## src/rtl/bch_chien_search.sv

```systemverilog
// Serial Chien search over GF(2^M): evaluates sigma(x) at one codeword position per clock.
// Emits per-bit error flags in transmission order, plus root count and failure flag at end of frame.
module bch_chien_search #(
    parameter int M       = 4,
    parameter int N       = 2**M - 1,
    parameter int T       = 3,
    parameter int IRRPOLY = 'h13
) (
    input  logic              iclk,
    input  logic              ireset,
    input  logic              iloc_poly_val,
    input  logic [T:0][M-1:0] iloc_poly,
    input  logic [M-1:0]      iloc_poly_deg,
    input  logic              iloc_failed,
    output logic              ordy,
    output logic              oerr_val,
    output logic              oerr_sop,
    output logic              oerr_eop,
    output logic              oerr_bit,
    output logic [M-1:0]      oerr_cnt,
    output logic              odecfail
);

    typedef logic [M-1:0] data_t;
    typedef enum logic {IDLE, SCAN} state_t;

    localparam data_t POLY_LOW = data_t'(IRRPOLY);
    localparam data_t LAST_IDX = data_t'(N - 1);
    localparam data_t CNT_MAX  = '1;

    function automatic data_t mul_alpha(input data_t x);
        data_t r;
        r = {x[M-2:0], 1'b0};
        if (x[M-1]) r = r ^ POLY_LOW;
        return r;
    endfunction

    // Constant multiply by alpha^k; k is elaboration-constant at every call site.
    function automatic data_t mul_alpha_pow(input data_t x, input int k);
        data_t r;
        r = x;
        for (int i = 0; i < k; i++) r = mul_alpha(r);
        return r;
    endfunction

    state_t state_q, state_d;
    data_t  c_q [T+1];
    data_t  deg_q;
    logic   failed_q;
    data_t  idx_q;
    data_t  cnt_q;
    data_t  syn;
    data_t  cnt_next;
    logic   is_root;
    logic   is_last;

    always_ff @(posedge iclk) begin
        if (ireset) state_q <= IDLE;
        else        state_q <= state_d;
    end

    always_comb begin
        // NOTE: default assignment first so no path through the block infers a latch.
        state_d = state_q;
        case (state_q)
            IDLE: if (iloc_poly_val) state_d = SCAN;
            SCAN: if (is_last)       state_d = IDLE;
            default:                 state_d = IDLE;
        endcase
    end

    always_comb ordy = (state_q == IDLE);

    // Sum of the running terms is sigma(alpha^(idx+1)).
    always_comb begin
        syn = '0;
        for (int j = 0; j <= T; j++) syn = syn ^ c_q[j];
    end

    assign is_root  = (syn == '0);
    assign is_last  = (idx_q == LAST_IDX);
    assign cnt_next = (cnt_q == CNT_MAX) ? cnt_q : cnt_q + data_t'(is_root);

    // NOTE: c_q, deg_q and failed_q carry no reset; they are always loaded before use.
    always_ff @(posedge iclk) begin
        for (int j = 0; j <= T; j++) begin
            if (state_q == IDLE && iloc_poly_val) c_q[j] <= mul_alpha_pow(iloc_poly[j], j);
            else if (state_q == SCAN)             c_q[j] <= mul_alpha_pow(c_q[j], j);
        end
        if (state_q == IDLE && iloc_poly_val) begin
            deg_q    <= iloc_poly_deg;
            failed_q <= iloc_failed;
        end
    end

    always_ff @(posedge iclk) begin
        if (ireset) begin
            idx_q    <= '0;
            cnt_q    <= '0;
            oerr_val <= 1'b0;
            oerr_sop <= 1'b0;
            oerr_eop <= 1'b0;
            oerr_bit <= 1'b0;
            oerr_cnt <= '0;
            odecfail <= 1'b0;
        end else if (state_q == SCAN) begin
            // NOTE: non-blocking so every register sees pre-edge values of the others.
            oerr_val <= 1'b1;
            oerr_bit <= is_root;
            oerr_sop <= (idx_q == '0);
            oerr_eop <= is_last;
            cnt_q    <= cnt_next;
            idx_q    <= idx_q + data_t'(1);
            if (is_last) begin
                oerr_cnt <= cnt_next;
                odecfail <= failed_q | (cnt_next != deg_q) | (deg_q > data_t'(T));
            end
        end else begin
            oerr_val <= 1'b0;
            oerr_sop <= 1'b0;
            oerr_eop <= 1'b0;
            oerr_bit <= 1'b0;
            if (iloc_poly_val) begin
                idx_q <= '0;
                cnt_q <= '0;
            end
        end
    end

endmodule
```

## config.mk

```make
export PLATFORM = asap7
export DESIGN_NAME = bch_chien_search
export DESIGN_NICKNAME = d
export VERILOG_FILES = /design/src/rtl/bch_chien_search.sv
export SDC_FILE = /design/constraint.sdc
export NUM_CORES = 1
export LEC_CHECK = 0
export BUFFER_PORTS_ARGS = -buffer_cell BUFx4_ASAP7_75t_R
export CAP_MARGIN = 20
export CORE_ASPECT_RATIO = 1.5
export CORE_UTILIZATION = 50
export CORNER = WC
export CTS_BUF_LIST = BUFx2_ASAP7_75t_R BUFx4_ASAP7_75t_R BUFx8_ASAP7_75t_R
export DETAILED_ROUTE_END_ITERATION = 10
export PLACE_DENSITY = 0.73
export REMOVE_ABC_BUFFERS = 1
export SYNTH_ARGS = -nofsm -noshare
export SYNTH_HDL_FRONTEND = slang
export SYNTH_SLANG_ARGS = --single-unit
export TNS_END_PERCENT = 10
```

## constraint.sdc

```tcl
# times in ps, capacitances in fF
create_clock -name iclk -period 1118 [get_ports iclk]
set_input_delay 55.9 -clock iclk [delete_from_list [all_inputs] [get_ports iclk]]
set_output_delay 55.9 -clock iclk [all_outputs]
set_load 2 [all_outputs]
```

==> results of run 1 <==
-- cell usage in the layout (no fill, tap or decap), types with 5 or more instances in the layout --
cell type | Yosys | routed
DFFHQNx1 | 39 | 39
BUFx4 | 0 | 33
XOR2x2 | 22 | 22
INVx1 | 21 | 21
NOR2x1 | 17 | 17
AO21x1 | 15 | 15
NAND2x1 | 14 | 14
OA211x2 | 14 | 14
BUFx2 | 11 | 8
AND3x1 | 7 | 7
AOI21x1 | 6 | 6
OA21x2 | 6 | 6
XNOR2x2 | 5 | 5
OR3x1 | 5 | 5
-- registers in the layout (all words and copies together), names as in the netlist --
register,cells
failed_q,1
odecfail,1
oerr_val,1
oerr_sop,1
c_q,16
oerr_cnt,4
deg_q,4
oerr_bit,1
oerr_eop,1
state_q,1
idx_q,4
cnt_q,4
-- kinds of logic (layout without fill, tap and decap cells) --
group,count (synthesis),count (layout),share of synthesized area
xor+xnor,32,32,0.1766
compound gates,49,49,0.1850
simple gates,58,58,0.1864
flops,39,39,0.3858
buf+inv,34,64,0.06627
-- metrics by stage --
step	hold WS (ps)	area, µm²	instances	utilization	power, mW
floorplan	48.90	28.45	199	-	0.06712
global placement	85.79	33.87	301	0.5941	0.07178
detailed placement	85.76	33.87	301	0.5941	0.07211
CTS	1.236	34.66	309	0.6079	0.09003
global route	5.624	34.73	310	0.6092	0.09240
finish	11.41	34.73	310	0.6092	0.08968
-- layout make-up --
type / count / share of cell area
Clock buffer: 8 / 0.02267
Inverter: 21 / 0.02645
Multi-Input combinational cell: 139 / 0.4652
Sequential cell: 39 / 0.3275
Tap cell: 68 / 0.05709
Timing Repair Buffer: 35 / 0.1012
-- how the worst max path moves through the flow --
stage / startpoint / to / depth (start not counted)
after floorplan: state_q / odecfail / 4
after global placement: state_q / odecfail / 5
after detailed placement: state_q / odecfail / 5
after CTS: state_q / odecfail / 5
after global routing: state_q / odecfail / 5
final: state_q / odecfail / 5
-- cell usage after synthesis, types with 2 or more instances --
cell type / instances
AND2x2: 4
AND3x1: 7
AND5x1: 3
AO21x1: 15
AO221x1: 3
AOI21x1: 6
BUFx2: 11
DFFHQNx1: 39
INVx1: 21
NAND2x1: 14
NOR2x1: 17
OA211x2: 14
OA21x2: 6
OR2x2: 3
OR3x1: 5
XNOR2x1: 3
XNOR2x2: 5
XOR2x1: 2
XOR2x2: 22
-- critical path, cell delays in order, from the launching register on --
cell	delay [ps]
DFFHQNx1	83
BUFx2	73
INVx1	127
AND4x1	122
OA21x2	52
OA31x2	39
-- power by group --
group	leakage, nW	switching [mW]	internal [mW]
Combinational	278	0.0110	0.0180
Clock	12.3	0.0102	0.00894
Sequential	111	0.00386	0.0373
Total	401	0.0250	0.0643
-- what timing repair did --
item                      4_1_cts  5_1_grt
hold buffers                    0        1
hold endpoints to repair        0        4
gates resized for setup         0        0
-- per-layer routing --
layer / GRT usage / vias up / part of all wire
M7: 0 / - / 0
M6: 0 / 0 / 0
M5: 0.03045 / 0 / 0.052
M4: 0.02346 / 20 / 0.056
M3: 0.1409 / 65 / 0.55
M2: 0.1122 / 926 / 0.34
M1: - / 754 / -
==> results.json, run 1 <==
{
  "multiInputGateArea_um2": 16.15,
  "vdd_ir_drop_max_mv": 0.6343,
  "pre_cts_ws_ps": 602.6,
  "drc": 0,
  "seq_area_um2": 11.37,
  "m4WireLength_um": 25,
  "reg2reg_slack_ps": 597,
  "wl_m3_um": 244,
  "grt_pass1_vias": 1818,
  "worst_clock_skew_ps": 8.436,
  "drt-total-wl_um": 446,
  "setup_violations": 0,
  "clock_latency_ps": 80,
  "first_pass_iters": 3,
  "post_drt_wl_per_cell_um": 1.439,
  "synthCells": 212,
  "fin_crit_sh": 0.4660,
  "drive_gt1_frac": 0.4132,
  "grtUsageTotal": 0.06354,
  "synth_cell_types": 31,
  "synth_area_per_cell_um2": 0.1391,
  "ys_async_sr_fraction": 0,
  "leakagePower_nw": 401.4,
  "cts.path.max_buffers": 2,
  "required_ps": 1177,
  "ys_ff_latch": 39,
  "slew_viol_final": 0,
  "grt_pass1_wl_um": 768,
  "root_buffer": "BUFx2",
  "slew_headroom": 0.3379,
  "synthTopCellsByArea": "DFFHQNx1, XOR2x2, OA211x2, NOR2x1, AO21x1",
  "critPathKind": "reg2reg",
  "reg2reg_depth": 5,
  "hold_depth": 2,
  "initial_core_util": 0.5171,
  "powerDensity_nw_per_um2": 2582,
  "r2r_end": "odecfail",
  "synth_flop_cell": "DFFHQNx1",
  "ant_nets": 0,
  "num_rows": 34,
  "viasPerCell": 5.694,
  "crit_fanout": 26,
  "grt_max_degree": 27,
  "syn2layout_area_growth_pct": 17.80,
  "clkSlewWorstSetupHoldPaths_ps": 55,
  "nets": 265,
  "seq_area_frac_synth": 0.3858,
  "die_y_um": 11.40,
  "cts.sinks": 39,
  "layout_min_cycle_time_ps": 520.9,
  "io_buffers": 33,
  "cp-end-kind": "register",
  "synth_area_um2": 29.48,
  "synth.top_cell.area_share": 0.3858,
  "start_kind": "register",
  "worst_slew_pin_slew_ps": 211.9,
  "hold_viol_final": 0,
  "post-dp-hpwl_um": 345.9,
  "globalplace.congestion": 0.5023,
  "layout_setup_ws_ps": 597.1,
  "postCtsSetupBuffers": 0,
  "h-tree-depth": 2,
  "max_freq_mhz": 1920,
  "vias": 1765,
  "min_from": "iloc_poly[3]",
  "hold_path_class": "in2reg",
  "numCtsBuffers": 5,
  "fillers": 324,
  "dieArea_um2": 94.30,
  "grt_overflow": 0,
  "rsz0062_at_grt": "no",
  "drtIter0Drc": 19,
  "fin_tns_setup_ps": 0,
  "synth_largest_area_cell": "DFFHQNx1",
  "holdPathEnd": "c_q[0][3]",
  "ys_warn_count": 1,
  "worst_ep_arrival_time_ps": 580,
  "r2r_start": "state_q",
  "n_antenna_cell": 0,
  "die_width_um": 8.269,
  "maxCapViolations": 0,
  "status": "completed",
  "tritoncts": "done",
  "m2_length_um": 153,
  "core_area_um2": 57.01,
  "ios": 34
}
No activity file was read; power rests on OpenSTA's default activity.
==> run 2: changes to the inputs <==
--- a/config.mk
+++ b/config.mk
@@ -5,6 +5,7 @@
 export SDC_FILE = /design/constraint.sdc
 export NUM_CORES = 1
 export LEC_CHECK = 0
+export ABC_AREA = 1
 export BUFFER_PORTS_ARGS = -buffer_cell BUFx4_ASAP7_75t_R
 export CAP_MARGIN = 20
 export CORE_ASPECT_RATIO = 1.5
==> constraint.sdc (replaced) <==
# times in ps, capacitances in fF
create_clock -name iclk -period 500 [get_ports iclk]
set_input_delay 25 -clock iclk [delete_from_list [all_inputs] [get_ports iclk]]
set_output_delay 25 -clock iclk [all_outputs]
set_load 2 [all_outputs]
==> results.json, run 2 <==
{
  "status": "completed",
  "use_m2": 0.1163,
  "endpoint": "odecfail",
  "vias": 1946,
  "synth_cell_types": 27,
  "synth_fa_ha_area_frac": 0,
  "syn2layout_area_growth_pct": 26.22,
  "synth.most_common_cell": "DFFHQNx1",
  "synth.top_cell.area_share": 0.3910,
  "synthSimpleGateAreaFrac": 0.1805,
  "initial_core_util": 0.5147,
  "drt-total-wl_um": 472,
  "cts.path.max_buffers": 2,
  "drive_gt1_frac": 0.4161,
  "hold_viol_final": 0,
  "synth_largest_area_cell": "DFFHQNx1",
  "synthTopCellsByArea": "DFFHQNx1, XOR2x2, NOR2x1, AO21x1, INVx1",
  "reg2reg_slack_ps": 54,
  "grt_pass1_wl_um": 795,
  "slew_viol_final": 0,
  "grt_overflow": 0,
  "synth-xor-area-share": 0.1178,
  "rsz0062_at_grt": "no",
  "final_common_cell": "DFFHQNx1",
  "fillers": 298,
  "slew_headroom": 0.5565,
  "synthCells": 222,
  "synth_area_um2": 29.09,
  "maxCapViolations": 0,
  "top_usage_layer": "M3",
  "io_buffers": 33,
  "numCtsBuffers": 5,
  "hold_path_class": "in2reg",
  "ys_async_sr_fraction": 0,
  "viasPerCell": 5.497,
  "clock_latency_ps": 82,
  "seq_area_frac_synth": 0.3910,
  "reg2reg_depth": 9,
  "use_m4": 0.02418,
  "ios": 34,
  "n_antenna_cell": 0,
  "post_drt_wl_per_cell_um": 1.333,
  "nets": 309,
  "grt_pass1_vias": 1945,
  "use_m3": 0.1573,
  "post-dp-hpwl_um": 372,
  "max_freq_mhz": 2240,
  "crit_fanout": 5,
  "ys_warn_count": 1,
  "num_rows": 34,
  "fin_tns_setup_ps": 0,
  "layout_setup_ws_ps": 53.61,
  "drtIter0Drc": 18,
  "leakagePower_nw": 426.3,
  "synth_comb_area_leader": "compound AO/OA/AOI/OAI gates",
  "largest_register_ffs": 16,
  "design_area_um2": 36.71,
  "grtUsageTotal": 0.06696,
  "synth_area_per_cell_um2": 0.1310,
  "synth_compound_area_frac": 0.2316,
  "placed_area_um2": 33.93,
  "pre_cts_ws_ps": 61.12,
  "die_y_um": 11.34,
  "r2r_end": "odecfail",
  "worst_slew_pin_slew_ps": 141.9,
  "grt_max_degree": 18,
  "h-tree-depth": 2,
  "first_pass_iters": 2,
  "root_buffer": "BUFx2",
  "r2r_start": "c_q[3][3]",
  "vdd_ir_drop_max_mv": 1.206,
  "drc": 0,
  "globalplace.congestion": 0.5052,
  "ant_nets": 0,
  "clkSlewWorstSetupHoldPaths_ps": 61,
  "hold_depth": 4,
  "synth_flop_cell": "DFFHQNx1",
  "tritoncts": "done",
  "die_width_um": 8.227,
  "powerDensity_nw_per_um2": 5311,
  "setup_violations": 0,
  "utilization": 0.6496,
  "ys_ff_latch": 39,
  "cts_resized": 0,
  "start_kind": "register",
  "cp-end-kind": "register",
  "largest_register": "c_q",
  "cts.sinks": 39,
  "worst_ep_arrival_time_ps": 507,
  "final_cell_mix": "DFFHQNx1, BUFx2, INVx1, BUFx4, NOR2x1",
  "fin_crit_sh": 0.8928,
  "critPathKind": "reg2reg",
  "core_area_um2": 56.51,
  "worst_clock_skew_ps": 9.548,
  "required_ps": 560,
  "critPathLaunch": "c_q[3][3]",
  "layout_min_cycle_time_ps": 446.4,
  "synth_common_cells": "DFFHQNx1, INVx1, NOR2x1",
  "dieArea_um2": 93.30
}
-- run 2: changes by cell type in the layout (fill, tap and decap cells not counted), sizes merged, moves of 4 or more --
cell / delta
NOR2: +6
NAND2: -4
OA211: -13
OA21: +8
AO32: +4
INV: +18
AO22: +10
XOR2: -9
OAI21: +6
BUF: +28
-- run 2: worst min-delay path by stage --
stage            startpoint         to  slack (ps)
2_1_floorplan        ireset   oerr_eop          27
3_5_place_dp         ireset   oerr_eop          72
6_report             ireset   odecfail           5
3_3_place_gp         ireset   oerr_eop          72
4_1_cts        iloc_poly[1]  c_q[0][1]           3
5_1_grt              ireset   idx_q[2]           1
-- run 2: final cells by class --
cell class              instances  area (µm²)  share of cell area
clock buffers                   5      0.3645            0.009929
clock inverters                 3      0.2333            0.006354
inverters                      36       1.575             0.04289
multi-input cells             137       15.41              0.4198
flip-flops and latches         39       11.37              0.3098
well taps                      68       1.983             0.05401
repair buffers                 66       5.774              0.1573
-- run 2: per-stage QoR --
step	cells	hold slack [ps]	power, mW
floorplan	212	26.71	0.1487
global placement	316	71.94	0.1588
detailed placement	316	71.94	0.1597
CTS	348	2.747	0.1955
global route	354	1.344	0.2014
finish	354	5.343	0.1950
-- run 2: critical path, cell delays in order, from the launching register on --
cell and delay (ps):
DFFHQNx1 109, XOR2x1 53, XOR2x2 56, NOR2x1 28, NAND3x2 42, NOR2x2 32
NOR2x2 22, NOR2x2 23, XOR2x1 41, AOI21x1 18
-- run 2: kinds of logic (layout without fill, tap and decap cells) --
family                 count (synthesis)  after routing
AND/OR/NAND/NOR                       54             54
buffers and inverters                 46            110
flip-flops                            39             39
XOR/XNOR                              21             21
AO/OA/AOI/OAI                         62             62
-- run 2: what timing repair did --
item,CTS,global route
hold buffers,24,6
setup buffers,0,0
endpoints found under the hold margin,20,6
-- run 2: routing by layer --
| metal | vias to the layer above | wire length, µm |
|---|---|---|
| M6 | 0 | 0 |
| M5 | 0 | 17 |
| M3 | 57 | 262 |
| M4 | 21 | 27 |
| M1 | 843 | - |
| M7 | - | 0 |
| M2 | 1025 | 165 |
-- run 2: power by group --
group / internal, mW / switching, mW / total (mW)
registers: 0.0825 / 0.00627 / 0.0889
clock network: 0.0103 / 0.0248 / 0.0351
logic: 0.0394 / 0.0312 / 0.0710
total: 0.132 / 0.0623 / 0.195
==> run 3: changes to the inputs <==
--- a/config.mk
+++ b/config.mk
@@ -14,7 +14,6 @@
 export CTS_BUF_LIST = BUFx2_ASAP7_75t_R BUFx4_ASAP7_75t_R BUFx8_ASAP7_75t_R
 export DETAILED_ROUTE_END_ITERATION = 10
 export PLACE_DENSITY = 0.73
-export REMOVE_ABC_BUFFERS = 1
 export SYNTH_ARGS = -nofsm -noshare
 export SYNTH_HDL_FRONTEND = slang
 export SYNTH_SLANG_ARGS = --single-unit
==> results.json, run 3 (synthesis gave the netlist of run 2 again) <==
{
  "cpLargestDelayFamily": "XOR/XNOR gates",
  "largest_register": "c_q",
  "cts.path.max_buffers": 2,
  "clock_latency_ps": 77,
  "numCtsBuffers": 5,
  "power_uw": 193.0,
  "grt_max_degree": 15,
  "syn2layout_area_growth_pct": 24.61,
  "critPathKind": "reg2reg",
  "final_cells": 348,
  "grt_overflow": 0,
  "critPathSlowestCell": "DFFHQNx1",
  "fillers": 333,
  "grt_pass1_vias": 1871,
  "m4WireLength_um": 22,
  "slew_viol_final": 0,
  "reg2reg_depth": 9,
  "holdPathEnd": "deg_q[1]",
  "synth_fp_nets": 246,
  "cpPeakStageDelay_ps": 107,
  "required_ps": 558,
  "hold_viol_final": 0,
  "reg2reg_slack_ps": 54,
  "seq_area_um2": 11.37,
  "start_kind": "register",
  "hold_path_class": "in2reg",
  "dieArea_um2": 93.30,
  "first_pass_iters": 3,
  "cts.sinks": 39,
  "post_drt_wl_per_cell_um": 1.368,
  "post-dp-hpwl_um": 380,
  "core_area_um2": 56.51,
  "drc": 0,
  "worst_clock_skew_ps": 7.377,
  "grt_pass1_wl_um": 794,
  "multiInputGateArea_um2": 15.41,
  "io_buffers": 33,
  "postCtsSetupBuffers": 0,
  "ant_nets": 0,
  "final_common_cell": "DFFHQNx1",
  "whs_ps": 6.850,
  "nets": 303,
  "r2r_end": "odecfail",
  "drt-total-wl_um": 476,
  "wl_m3_um": 273,
  "die_y_um": 11.34,
  "crit_fanout": 5,
  "final_cell_mix": "DFFHQNx1, INVx1, BUFx2, BUFx4, NOR2x1",
  "hold_depth": 3,
  "grtUsageTotal": 0.06728,
  "ios": 34,
  "root_buffer": "BUFx2",
  "place_inst": 316,
  "m2_length_um": 160,
  "rsz0062_at_grt": "no",
  "r2r_start": "c_q[3][3]",
  "maxCapViolations": 0,
  "layout_min_cycle_time_ps": 445.6,
  "path_cells": "XOR2x1, XOR2x2, NOR2x1, NAND3x2, NOR2x2, NOR2x2, NOR2x2, XOR2x1, AOI21x1",
  "n_antenna_cell": 0,
  "tritoncts": "done",
  "initial_core_util": 0.5147,
  "layout_setup_ws_ps": 54.42,
  "pre_cts_ws_ps": 60.59,
  "leakagePower_nw": 419.6,
  "clkSlewWorstSetupHoldPaths_ps": 56,
  "num_rows": 34,
  "drive_gt1_frac": 0.4036,
  "worst_slew_pin_slew_ps": 142.1,
  "vias": 1945,
  "viasPerCell": 5.589,
  "status": "completed",
  "h-tree-depth": 2,
  "vdd_ir_drop_max_mv": 1.358,
  "setup_violations": 0,
  "min_from": "iloc_poly_deg[1]",
  "fin_crit_sh": 0.8912,
  "cp-end-kind": "register",
  "largest_register_ffs": 16,
  "globalplace.congestion": 0.4984,
  "worst-path-buf-inv": 0,
  "slew_headroom": 0.5558,
  "worst_ep_arrival_time_ps": 503,
  "max_freq_mhz": 2244,
  "drtIter0Drc": 29,
  "cp_common_cell": "NOR2x2",
  "die_width_um": 8.227,
  "powerDensity_nw_per_um2": 5323,
  "fin_tns_setup_ps": 0
}
run 3: stage by stage:
step | area, µm² | utilization
floorplan | 29.09 | -
global placement | 33.93 | 0.6004
detailed placement | 33.93 | 0.6004
CTS | 35.81 | 0.6336
global route | 36.25 | 0.6414
finish | 36.25 | 0.6414
run 3: metal layers:
layer  share of wire  GRT usage
M4             0.046    0.01881
M3              0.57     0.1583
M6                 0          0
M2              0.34     0.1208
M7                 0          0
M5             0.042    0.02619
run 3: worst max path at each step:
stage | start | endpoint | slack, ps | depth (start not counted)
5_1_grt | c_q[3][3] | odecfail | 35 | 9
3_5_place_dp | c_q[2][3] | odecfail | 61 | 9
4_1_cts | c_q[3][3] | odecfail | 52 | 9
2_1_floorplan | c_q[3][3] | odecfail | 75 | 9
6_report | c_q[3][3] | odecfail | 54 | 9
3_3_place_gp | c_q[3][3] | odecfail | 66 | 9
run 3: final cells by class:
type                            instances  share of cell area
Timing Repair Buffer                   60              0.1472
Clock inverter                          1            0.001609
Sequential cell                        39              0.3138
Tap cell                               68             0.05471
Inverter                               36             0.04344
Clock buffer                            7             0.01408
Multi-Input combinational cell        137              0.4252
run 3: what timing repair did:
item	4_1_cts	5_1_grt
endpoints found under the hold margin	16	6
hold buffers	18	6
resized for setup	0	0
run 3: where the power goes:
part	total, mW	internal, mW	switching (mW)
Sequential	0.0892	0.0825	0.00652
Clock	0.0340	0.0114	0.0226
Combinational	0.0698	0.0389	0.0305
run 3: worst min-delay path, cell delays in order:
cell and delay, ps:
BUFx2 23, BUFx4 37, AO21x1 31
